[src/rtl/display_mux_pkg.sv]
// Shared types and constants for the two-digit display multiplexer.
package display_mux_pkg;

  typedef enum logic [2:0] {IDLE, BLANK1, SHOW0, BLANK0, SHOW1} mux_state_t;

  localparam logic ANODE_OFF = 1'b1;

endpackage

[src/rtl/phase_timer.sv]
// Phase-length counter: counts up from zero after a clear and flags the cycle it reaches the limit.
module phase_timer #(
  parameter int unsigned DIV_W = 32
) (
  input  logic             clk,
  input  logic             reset,
  input  logic             clear,
  input  logic [DIV_W-1:0] limit,
  output logic             done_c
);

  logic [DIV_W-1:0] count;

  // Clear wins over increment; the caller clears on every phase change, so the count never wraps.
  always_ff @(posedge clk or negedge reset) begin
    if (!reset) begin
      count <= '0;
    end else if (clear) begin
      count <= '0;
    end else begin
      count <= count + DIV_W'(1);
    end
  end

  assign done_c = (count == limit);

endmodule

[src/rtl/display_mux_scheduler.sv]
// Alternates two common-anode digits over one shared seven-segment decoder,
// with a blanking gap between digits to suppress ghosting.
module display_mux_scheduler
  import display_mux_pkg::*;
#(
  parameter int unsigned DIV_W        = 32,
  parameter int unsigned BLANK_CYCLES = 16
) (
  input  logic             clk,
  input  logic             reset,
  input  logic             enable,
  input  logic [DIV_W-1:0] divisor,
  input  logic [3:0]       digit0,
  input  logic [3:0]       digit1,
  output logic [3:0]       hex_out,
  output logic             anode0_n,
  output logic             anode1_n,
  output logic             sel,
  output logic             frame_done
);

  localparam int unsigned BLANK_LIMIT = (BLANK_CYCLES == 0) ? 32'd0 : BLANK_CYCLES - 1;
  localparam mux_state_t  FIRST_STATE = (BLANK_CYCLES == 0) ? SHOW0 : BLANK1;
  localparam mux_state_t  AFTER_SHOW0 = (BLANK_CYCLES == 0) ? SHOW1 : BLANK0;
  localparam mux_state_t  AFTER_SHOW1 = (BLANK_CYCLES == 0) ? SHOW0 : BLANK1;

  mux_state_t       state;
  mux_state_t       state_d;
  logic [DIV_W-1:0] divisor_q;
  logic [DIV_W-1:0] limit_c;
  logic             done_c;
  logic             clear_c;
  logic             first_frame;

  phase_timer #(.DIV_W(DIV_W)) u_phase_timer (
    .clk    (clk),
    .reset  (reset),
    .clear  (clear_c),
    .limit  (limit_c),
    .done_c (done_c)
  );

  // Next state and current phase limit; dropping enable overrides everything.
  always_comb begin
    state_d = state;
    limit_c = divisor_q;
    case (state)
      IDLE:   state_d = FIRST_STATE;
      BLANK1: begin
        limit_c = DIV_W'(BLANK_LIMIT);
        if (done_c) state_d = SHOW0;
      end
      SHOW0:  if (done_c) state_d = AFTER_SHOW0;
      BLANK0: begin
        limit_c = DIV_W'(BLANK_LIMIT);
        if (done_c) state_d = SHOW1;
      end
      SHOW1:  if (done_c) state_d = AFTER_SHOW1;
      default: state_d = IDLE;
    endcase
    if (!enable) state_d = IDLE;
  end

  assign clear_c = (state_d != state) || (state == IDLE);

  // Anodes follow the next state so they are lit exactly during the SHOW cycles.
  always_ff @(posedge clk or negedge reset) begin
    if (!reset) begin
      state       <= IDLE;
      anode0_n    <= ANODE_OFF;
      anode1_n    <= ANODE_OFF;
      hex_out     <= '0;
      sel         <= 1'b0;
      frame_done  <= 1'b0;
      divisor_q   <= '0;
      first_frame <= 1'b1;
    end else begin
      state      <= state_d;
      anode0_n   <= (state_d == SHOW0) ? ~ANODE_OFF : ANODE_OFF;
      anode1_n   <= (state_d == SHOW1) ? ~ANODE_OFF : ANODE_OFF;
      frame_done <= 1'b0;
      if (state_d == IDLE) first_frame <= 1'b1;
      if (state_d == SHOW0 && state != SHOW0) begin
        divisor_q   <= divisor;
        hex_out     <= digit0;
        sel         <= 1'b0;
        frame_done  <= ~first_frame;
        first_frame <= 1'b0;
      end
      if (state_d == SHOW1 && state != SHOW1) begin
        divisor_q <= divisor;
        hex_out   <= digit1;
        sel       <= 1'b1;
      end
    end
  end

endmodule

[config.mk]
export PLATFORM = ihp-sg13g2
export DESIGN_NAME = display_mux_scheduler
export DESIGN_NICKNAME = d
export VERILOG_FILES = /design/src/rtl/display_mux_pkg.sv /design/src/rtl/phase_timer.sv /design/src/rtl/display_mux_scheduler.sv
export SDC_FILE = /design/constraint.sdc
export NUM_CORES = 1
export LEC_CHECK = 0
export BUFFER_PORTS_ARGS = -buffer_cell sg13g2_buf_2
export CORE_UTILIZATION = 49
export CTS_BUF_LIST = sg13g2_buf_16
export DETAILED_ROUTE_END_ITERATION = 16
export GPL_ROUTABILITY_DRIVEN = 0
export GPL_TIMING_DRIVEN = 0
export PLACE_DENSITY = 0.68
export SLEW_MARGIN = 30
export SYNTH_ARGS = -nofsm -noshare
export SYNTH_HDL_FRONTEND = slang
export SYNTH_SLANG_ARGS = --single-unit
[constraint.sdc]
create_clock -name clk -period 2.2 [get_ports clk]
set_clock_uncertainty 0.1 [all_clocks]
set_input_delay 0.44 -clock clk [delete_from_list [all_inputs] [get_ports clk]]
set_output_delay 0.44 -clock clk [all_outputs]
set_load 0.01 [all_outputs]
==> results.sh, run 1 <==
export IMPL_cts_tree="done"
export IMPL_yosysWarnings=1
export IMPL_seq_area_frac_synth_pct=47.7
export IMPL_max_slew_margin_rel_pct=88.4
export IMPL_start_util_pct=49.8
export IMPL_post_route_period_util_pct=94.7
export IMPL_fmax_ghz=0.480
export IMPL_min_period_ns=2.08
export IMPL_track_usage_pct=8.11
export IMPL_crit_chain="buf_4, buf_1, nand4_1, or4_1, buf_2, nor4_2, nand4_1, buf_1, nor3_1, xnor2_1, nor2_1"
export IMPL_grt_max_degree=17
export IMPL_tap_cells=0
export IMPL_first_pass_iters=7
export IMPL_numPlacedInstances=510
export IMPL_syn_avg_cell_area_sq_um=18.0
export IMPL_cts_max_level=4
export IMPL_cp_data_arrival_time_ns=2.08
export IMPL_yosysTopAreaCell="dfrbpq_1"
export IMPL_violations="fanout limit"
export IMPL_synth_flop_cell="dfrbpq_1"
export IMPL_grt_setup_unrepaired="false"
export IMPL_routed_wirelength_mm=14.9
export IMPL_cts_root_buf="buf_16"
export IMPL_p_per_area_nw_per_um2=488
export IMPL_tightest_slew_ns=0.290
export IMPL_outcome="finished with violations"
export IMPL_critPathSlowestCell="nand4_1"
export IMPL_cts_buffer_depth=2
export IMPL_synth_cell_type_count=33
export IMPL_cts_made_buffers=17
export IMPL_final_cells=537
export IMPL_fin_nets=578
export IMPL_port_buffer_count=49
export IMPL_regArea_sq_um=3720
export IMPL_grt_first_pass_wirelength_mm=23.6
export IMPL_multiInputGateArea_sq_um=3430
export IMPL_clock_latency_ns=0.22
export IMPL_dieArea_sq_um=26000
export IMPL_clock_sinks=76
export IMPL_start_kind="register"
export IMPL_path_max_fanout=8
export IMPL_hold_viol_final=0
export IMPL_n_antenna_cell=0
export IMPL_crit_family="simple AND/OR/NAND/NOR gates"
export IMPL_maxCapViolCount=0
export IMPL_drtAntennaViolNets=0
export IMPL_vias=3362
export IMPL_power_leakage_nw=457
export IMPL_fin_hold_ws_ns=0.182
export IMPL_syn_nets=477
export IMPL_grt_overflow_total=0
export IMPL_drv_fanout=1
export IMPL_syn_to_final_growth_pct=21.3
export IMPL_fill_cells=792
export IMPL_drive_above_1_share_pct=20.9
export IMPL_antenna_found_initial=0
export IMPL_drt_iter0_markers=237
export IMPL_die_w_um=161
export IMPL_coreArea_sq_um=15700
export IMPL_crit_path_end_kind="register"
export IMPL_synth_top_area_share_pct=47.7
export IMPL_synth_area_leaders="dfrbpq_1 (48%), mux2_1 (10%), nor2_1 (5.8%), xnor2_1 (5.4%), nand4_1 (3.2%)"
export IMPL_routedWlPerCell_um=27.8
export IMPL_slew_violations=0
export IMPL_io_pins=51
export IMPL_die_h_um=161
export IMPL_max_stage_delay_ns=0.31
export IMPL_syn_instance_count=434
export IMPL_finalSetupViolCount=0
export IMPL_drc=0
export IMPL_rows=33
export IMPL_clk_pin_slew_ns=0.02
export IMPL_ys_seq_elements=76
export IMPL_peakVddDrop_uv=8350
export IMPL_syn_area_sq_um=7810
export IMPL_critPathRequiredTime_ns=2.19
export IMPL_dp_hpwl_mm=11.1
export IMPL_grt_pass1_vias=3369
export IMPL_path_class="register to register"
export IMPL_routed_via_density=6.26
export IMPL_hold_buffers=0
export IMPL_cp_buffers_inverters=4
export IMPL_hp_class="register to register"
==> sequential cells by signal (all words and copies together) (netlist names) <==
name / flops
anode0_n: 1
anode1_n: 1
first_frame: 1
divisor_q: 32
frame_done: 1
state: 3
hex_out: 4
sel: 1
u_phase_timer.count: 32
==> tightest hold or removal path, cell delays in order, from the launching register on <==
cell	delay, ns
dfrbpq_1	0.17
inv_1	0.03
nor4_1	0.04
==> worst paths after layout <==
check / from / endpoint / slack (ns) / depth (start not counted)
worst max register to register: u_phase_timer.count[0] / u_phase_timer.count[23] / 0.12 / 11
worst min-delay path: first_frame / frame_done / 0.18 / 2
max in group asynchronous: reset / divisor_q[24] / 0.92 / 4
worst min register to register: first_frame / frame_done / 0.18 / 2
worst max-delay path: u_phase_timer.count[0] / u_phase_timer.count[23] / 0.12 / 11
min in group asynchronous: reset / u_phase_timer.count[11] / 0.45 / 2
==> placed cells by master, fill, tap and decap left out, types with 10 or more instances in the layout <==
cell type,synthesis,layout
nand2_1,16,16
a21oi_1,10,10
buf_16,4,24
inv_1,21,25
o21ai_1,22,22
nand4_1,23,23
xor2_1,15,15
xnor2_1,29,29
buf_1,12,33
nor2_1,62,62
nand3_1,14,14
dfrbpq_1,76,75
buf_2,15,69
mux2_1,44,44
nor2b_1,13,13
==> per-stage QoR <==
| stage | area, sq um | utilization [%] | setup WS [ns] | total power (W) | TNS, ns |
|---|---|---|---|---|---|
| floorplan | 7810 | - | 0.469 | 0.00269 | 0 |
| global placement | 8260 | 52.6 | 0.164 | 0.00289 | 0 |
| detailed placement | 8450 | 53.9 | -0.994 | 0.00295 | -44.74 |
| CTS | 9370 | 59.8 | 0.00935 | 0.00460 | 0 |
| global route | 9470 | 60.4 | 0.00966 | 0.00477 | 0 |
| finish | 9470 | 60.4 | 0.117 | 0.00462 | 0 |
==> synthesized netlist by cell type, types with 10 or more instances <==
cell type and number:
nand4_1 23, buf_1 12, inv_1 21, mux2_1 44, o21ai_1 22, buf_2 15, xnor2_1 29, nor2b_1 13
nor2_1 62, nand2_1 16, a21oi_1 10, dfrbpq_1 76, nand3_1 14, xor2_1 15
==> logic make-up after synthesis <==
logic type	Yosys count	synth area share (%)
DFF	76	47.7
and+or+nand+nor	173	20.9
xor gates and xnor gates	44	8.18
AOI/OAI and AO/OA	38	4.64
buffers and inverters	59	8.41
muxes	44	10.2
==> layout make-up <==
class	count	area share, %
clock buffer	17	8.14
buffer	35	5.33
inverter	21	1.21
multi-input combinational	299	36.2
sequential	76	39.3
clock inverter	4	0.230
timing repair buffer	85	9.52
==> report_power, final <==
group	switching, W	total [W]	internal, W
registers	0.0000878	0.00218	0.00209
logic	0.000415	0.000865	0.000450
clock network	0.000460	0.00158	0.00112
total	0.000962	0.00462	0.00366
==> layer usage <==
layer   track usage, %  wire (um)
Metal5               0          8
Metal4           0.105        543
Metal3            12.7       6660
Metal2            20.6       7740
==> timing repair <==
item,CTS,global route
endpoints found under the hold margin,0,0
setup endpoints to repair,76,48
setup buffers,5,4
gates resized for setup,25,8
pin swaps,6,3
Note: power is estimated with default switching activity, not from simulation.
==> run 2: changes to the inputs <==
CORE_UTILIZATION = 60   (was 49)
CTS_BUF_LIST = sg13g2_buf_4   (was sg13g2_buf_16)
PLACE_DENSITY = 0.81   (was 0.68)
==> results.sh, run 2 (synthesized netlist as in run 1, its figures left out) <==
export IMPL_outcome="finished with violations"
export IMPL_drtAntennaViolNets=0
export IMPL_first_pass_iters=4
export IMPL_rows=29
export IMPL_cts_max_level=4
export IMPL_p_per_area_nw_per_um2=405
export IMPL_dp_hpwl_mm=11.2
export IMPL_start_kind="register"
export IMPL_drt_iter0_markers=192
export IMPL_path_class="register to register"
export IMPL_syn_to_final_growth_pct=15.3
export IMPL_clock_latency_ns=0.29
export IMPL_hold_viol_final=0
export IMPL_vias=3352
export IMPL_fin_nets=579
export IMPL_fmax_ghz=0.489
export IMPL_grt_pass1_vias=3412
export IMPL_n_antenna_cell=0
export IMPL_reg_largest_list="divisor_q (32), u_phase_timer.count (32), hex_out (4)"
export IMPL_crit_path_end_kind="register"
export IMPL_dieArea_sq_um=22200
export IMPL_routed_via_density=6.23
export IMPL_cts_root_buf="buf_4"
export IMPL_die_w_um=149
export IMPL_finalSetupViolCount=0
export IMPL_grt_overflow_total=0
export IMPL_track_usage_pct=9.43
export IMPL_antenna_found_initial=0
export IMPL_die_h_um=149
export IMPL_port_buffer_count=49
export IMPL_grt_setup_unrepaired="false"
export IMPL_clk_pin_slew_ns=0.04
export IMPL_r2r_start="state[0]"
export IMPL_min_delay_start="first_frame"
export IMPL_routedWlPerCell_um=27.3
export IMPL_grt_max_degree=17
export IMPL_cts_made_buffers=17
export IMPL_worst_r2r_setup_slack_ns=0.15
export IMPL_drc=0
export IMPL_r2r_cells=16
export IMPL_r2r_end="divisor_q[23]"
export IMPL_critPathRequiredTime_ns=2.27
export IMPL_maxCapViolCount=0
export IMPL_hold_depth=2
export IMPL_min_period_ns=2.05
export IMPL_routed_wirelength_mm=14.7
export IMPL_path_max_fanout=8
export IMPL_grt_first_pass_wirelength_mm=23.2
export IMPL_clock_sinks=76
export IMPL_power_leakage_nw=276
export IMPL_peakVddDrop_uv=5350
export IMPL_max_slew_margin_rel_pct=89.6
export IMPL_holdPathEnd="frame_done"
export IMPL_tns_ns=0
export IMPL_fin_hold_ws_ns=0.189
export IMPL_coreArea_sq_um=12500
export IMPL_layout_common_cells="dfrbpq_1 (74), buf_2 (69), nor2_1 (62)"
export IMPL_cp_data_arrival_time_ns=2.12
export IMPL_cts_buffer_depth=2
export IMPL_violations="fanout limit"
export IMPL_tap_cells=0
export IMPL_drv_fanout=1
export IMPL_post_route_period_util_pct=93.0
export IMPL_slew_violations=0
export IMPL_io_pins=51
export IMPL_tightest_slew_ns=0.261
export IMPL_start_util_pct=62.6
export IMPL_hp_class="register to register"
export IMPL_final_common_cell="dfrbpq_1"
export IMPL_cts_tree="done"
export IMPL_drive_above_1_share_pct=21.2
==> run 2: how the worst max path moves through the flow <==
| stage | startpoint | endpoint | depth (start not counted) |
|---|---|---|---|
| after floorplan | state[2] | divisor_q[4] | 11 |
| after global placement | state[2] | divisor_q[14] | 11 |
| after detailed placement | state[0] | divisor_q[14] | 17 |
| after CTS | state[0] | divisor_q[23] | 17 |
| after global routing | state[0] | divisor_q[23] | 15 |
| final | state[0] | divisor_q[23] | 16 |
==> run 2: routing by layer <==
layer	routed length, um	share of wire, %	global-route usage, %
Metal5	11	0.075	0
Metal4	701	4.8	0.497
Metal3	6370	43	14.7
Metal2	7590	52	23.6
==> run 2: timing repair <==
action | CTS | global route
setup buffers | 3 | 8
hold buffers | 0 | 0
gates resized for setup | 26 | 12
setup endpoints to repair | 76 | 54
pin swaps | 6 | 7
hold endpoints to repair | 0 | 0
==> run 2: report_power, final <==
part           switching, W  internal, W  total (W)
clock network      0.000320     0.000287   0.000607
registers         0.0000886      0.00208    0.00217
logic              0.000405     0.000465   0.000870
total              0.000814      0.00283    0.00365
==> run 2: final cells by class <==
class,instances,area [sq um]
Timing Repair Buffer,86,960
Multi-Input combinational cell,299,3430
Clock buffer,17,247
Sequential cell,76,3730
Buffer,35,504
Fill cell,548,3460
Inverter,21,114
Clock inverter,4,21.8
==> run 2: per-stage QoR <==
stage | power [W] | utilization (%) | worst slack, ns | instance area (sq um) | cells
6_report | 0.00365 | 72.2 | 0.155 | 9010 | 538
4_1_cts | 0.00359 | 70.9 | 0.000517 | 8840 | 532
3_3_place_gp | 0.00288 | 66.2 | 0.130 | 8260 | 483
3_5_place_dp | 0.00295 | 67.7 | -1.01 | 8440 | 509
5_1_grt | 0.00379 | 72.2 | 0.0170 | 9010 | 538
2_1_floorplan | 0.00269 | - | 0.469 | 7810 | 434
==> run 2: worst max-delay path: stages, from the launching register on <==
cell and delay (ns):
dfrbpq_2 0.19, buf_8 0.07, buf_8 0.08, nand2b_2 0.06, buf_16 0.09, buf_16 0.07, buf_16 0.07, nand4_1 0.10
nand3_1 0.06, nand4_1 0.20, nor4_2 0.16, nand4_1 0.17, buf_4 0.13, buf_16 0.08, buf_16 0.07, buf_8 0.08
mux2_1 0.14
==> run 3: changes to the inputs <==
CORE_MARGIN = 20   (was unset)
==> results.sh, run 3 (synthesized netlist as in run 1, its figures left out) <==
export IMPL_outcome="finished with violations"
export IMPL_violations="fanout limit"
export IMPL_slew_violations=0
export IMPL_grt_setup_unrepaired="false"
export IMPL_tightest_slew_ns=0.274
export IMPL_post_route_period_util_pct=94.2
export IMPL_fin_hold_ws_ns=0.176
export IMPL_drv_fanout=1
export IMPL_routed_wirelength_mm=14.6
export IMPL_tap_cells=0
export IMPL_path_max_fanout=8
export IMPL_dp_worst_setup_slack_ns=-1.02
export IMPL_numPlacedInstances=509
export IMPL_stdcell_area_sq_um=8930
export IMPL_fmax_ghz=0.483
export IMPL_clock_latency_ns=0.29
export IMPL_fin_nets=578
export IMPL_tns_ns=0
export IMPL_metal2_usage_pct=21.9
export IMPL_peakVddDrop_uv=3780
export IMPL_vias=3371
export IMPL_cts_max_level=4
export IMPL_cts_tree="done"
export IMPL_grt_max_degree=17
export IMPL_drtAntennaViolNets=0
export IMPL_routedWlPerCell_um=27.2
export IMPL_clock_sinks=76
export IMPL_crit_path_end_kind="register"
export IMPL_hold_viol_final=0
export IMPL_hold_buffers=0
export IMPL_final_cells=537
export IMPL_cp_data_arrival_time_ns=2.14
export IMPL_grt_overflow_total=0
export IMPL_port_buffer_count=49
export IMPL_gr_usage_metal4_pct=0.445
export IMPL_drt_iter0_markers=237
export IMPL_final_common_cell="dfrbpq_1"
export IMPL_start_util_pct=62.6
export IMPL_top_usage_layer="Metal2"
export IMPL_min_period_ns=2.07
export IMPL_dieArea_sq_um=23700
export IMPL_dp_hpwl_mm=11.1
export IMPL_metal3_usage_pct=13.5
export IMPL_cts_root_buf="buf_4"
export IMPL_io_pins=51
export IMPL_layout_common_cells="dfrbpq_1 (74), buf_2 (72), nor2_1 (62)"
export IMPL_p_per_area_nw_per_um2=404
export IMPL_maxCapViolCount=0
export IMPL_first_pass_iters=4
export IMPL_drive_above_1_share_pct=21.4
export IMPL_track_usage_pct=8.69
export IMPL_max_slew_margin_rel_pct=89.1
export IMPL_cts_buffer_depth=2
export IMPL_critPathRequiredTime_ns=2.26
export IMPL_start_kind="register"
export IMPL_syn_to_final_growth_pct=14.3
export IMPL_finalSetupViolCount=0
export IMPL_setup_ws_ns=0.128
export IMPL_drc=0
export IMPL_grt_first_pass_wirelength_mm=23.0
export IMPL_grt_pass1_vias=3460
export IMPL_path_class="register to register"
export IMPL_reg_largest_list="divisor_q (32), u_phase_timer.count (32), hex_out (4)"
export IMPL_n_antenna_cell=0
export IMPL_antenna_found_initial=0
export IMPL_clk_pin_slew_ns=0.04
export IMPL_hp_class="register to register"
export IMPL_rows=29
export IMPL_power_leakage_nw=280
export IMPL_die_h_um=154
export IMPL_cts_made_buffers=17
export IMPL_routed_via_density=6.28
export IMPL_postPlaceCellArea_sq_um=8440
export IMPL_coreArea_sq_um=12500
export IMPL_die_w_um=154
[run 3: path summary, 6_finish.rpt]
path	cells after the start	slack, ns	end	startpoint
worst max-delay path	16	0.13	divisor_q[23]	state[0]
worst min-delay path	2	0.18	frame_done	first_frame
worst max register to register	16	0.13	divisor_q[23]	state[0]
worst min register to register	2	0.18	frame_done	first_frame
max in group asynchronous	4	0.97	divisor_q[4]	reset
min in group asynchronous	2	0.43	u_phase_timer.count[6]	reset
[run 3: timing repair]
action | 4_1_cts | 5_1_grt
pin swaps | 5 | 5
endpoints found under the setup margin | 76 | 53
endpoints found under the hold margin | 0 | 0
setup buffers | 3 | 6
resized for setup | 28 | 4
[run 3: report_power, final]
group	switching [W]	internal, W	total (W)
registers	0.0000853	0.00208	0.00217
logic	0.000401	0.000439	0.000840
clock network	0.000317	0.000287	0.000603
total	0.000803	0.00281	0.00361
[run 3: final cells by class]
| type | count | area [sq um] |
|---|---|---|
| Buffer | 36 | 512 |
| Clock buffer | 17 | 247 |
| Clock inverter | 4 | 21.8 |
| Fill cell | 541 | 3550 |
| Inverter | 21 | 114 |
| Multi-Input combinational cell | 299 | 3430 |
| Sequential cell | 76 | 3730 |
| Timing Repair Buffer | 84 | 871 |
[run 3: routing by layer]
metal   share of wire [%]  routed length, um  up-vias
Metal1                  -                  -     1733
Metal2                 51               7490     1542
Metal3                 44               6410       96
Metal4                4.7                685        0
Metal5                  0                  0        -
[run 3: stage by stage]
step / utilization (%) / total power (W)
2_1_floorplan: - / 0.00269
6_report: 71.6 / 0.00361
4_1_cts: 70.9 / 0.00359
3_5_place_dp: 67.7 / 0.00294
3_3_place_gp: 66.2 / 0.00288
5_1_grt: 71.6 / 0.00375
[run 3: critical path, cell delays in order (launching register included)]
cell	delay [ns]
dfrbpq_2	0.19
buf_8	0.07
buf_8	0.08
nand2b_2	0.06
buf_16	0.09
buf_16	0.07
buf_8	0.08
nand4_1	0.11
nand3_1	0.07
nand4_1	0.18
nor4_2	0.15
nand4_1	0.19
buf_4	0.13
buf_16	0.08
buf_16	0.07
buf_8	0.08
mux2_1	0.14
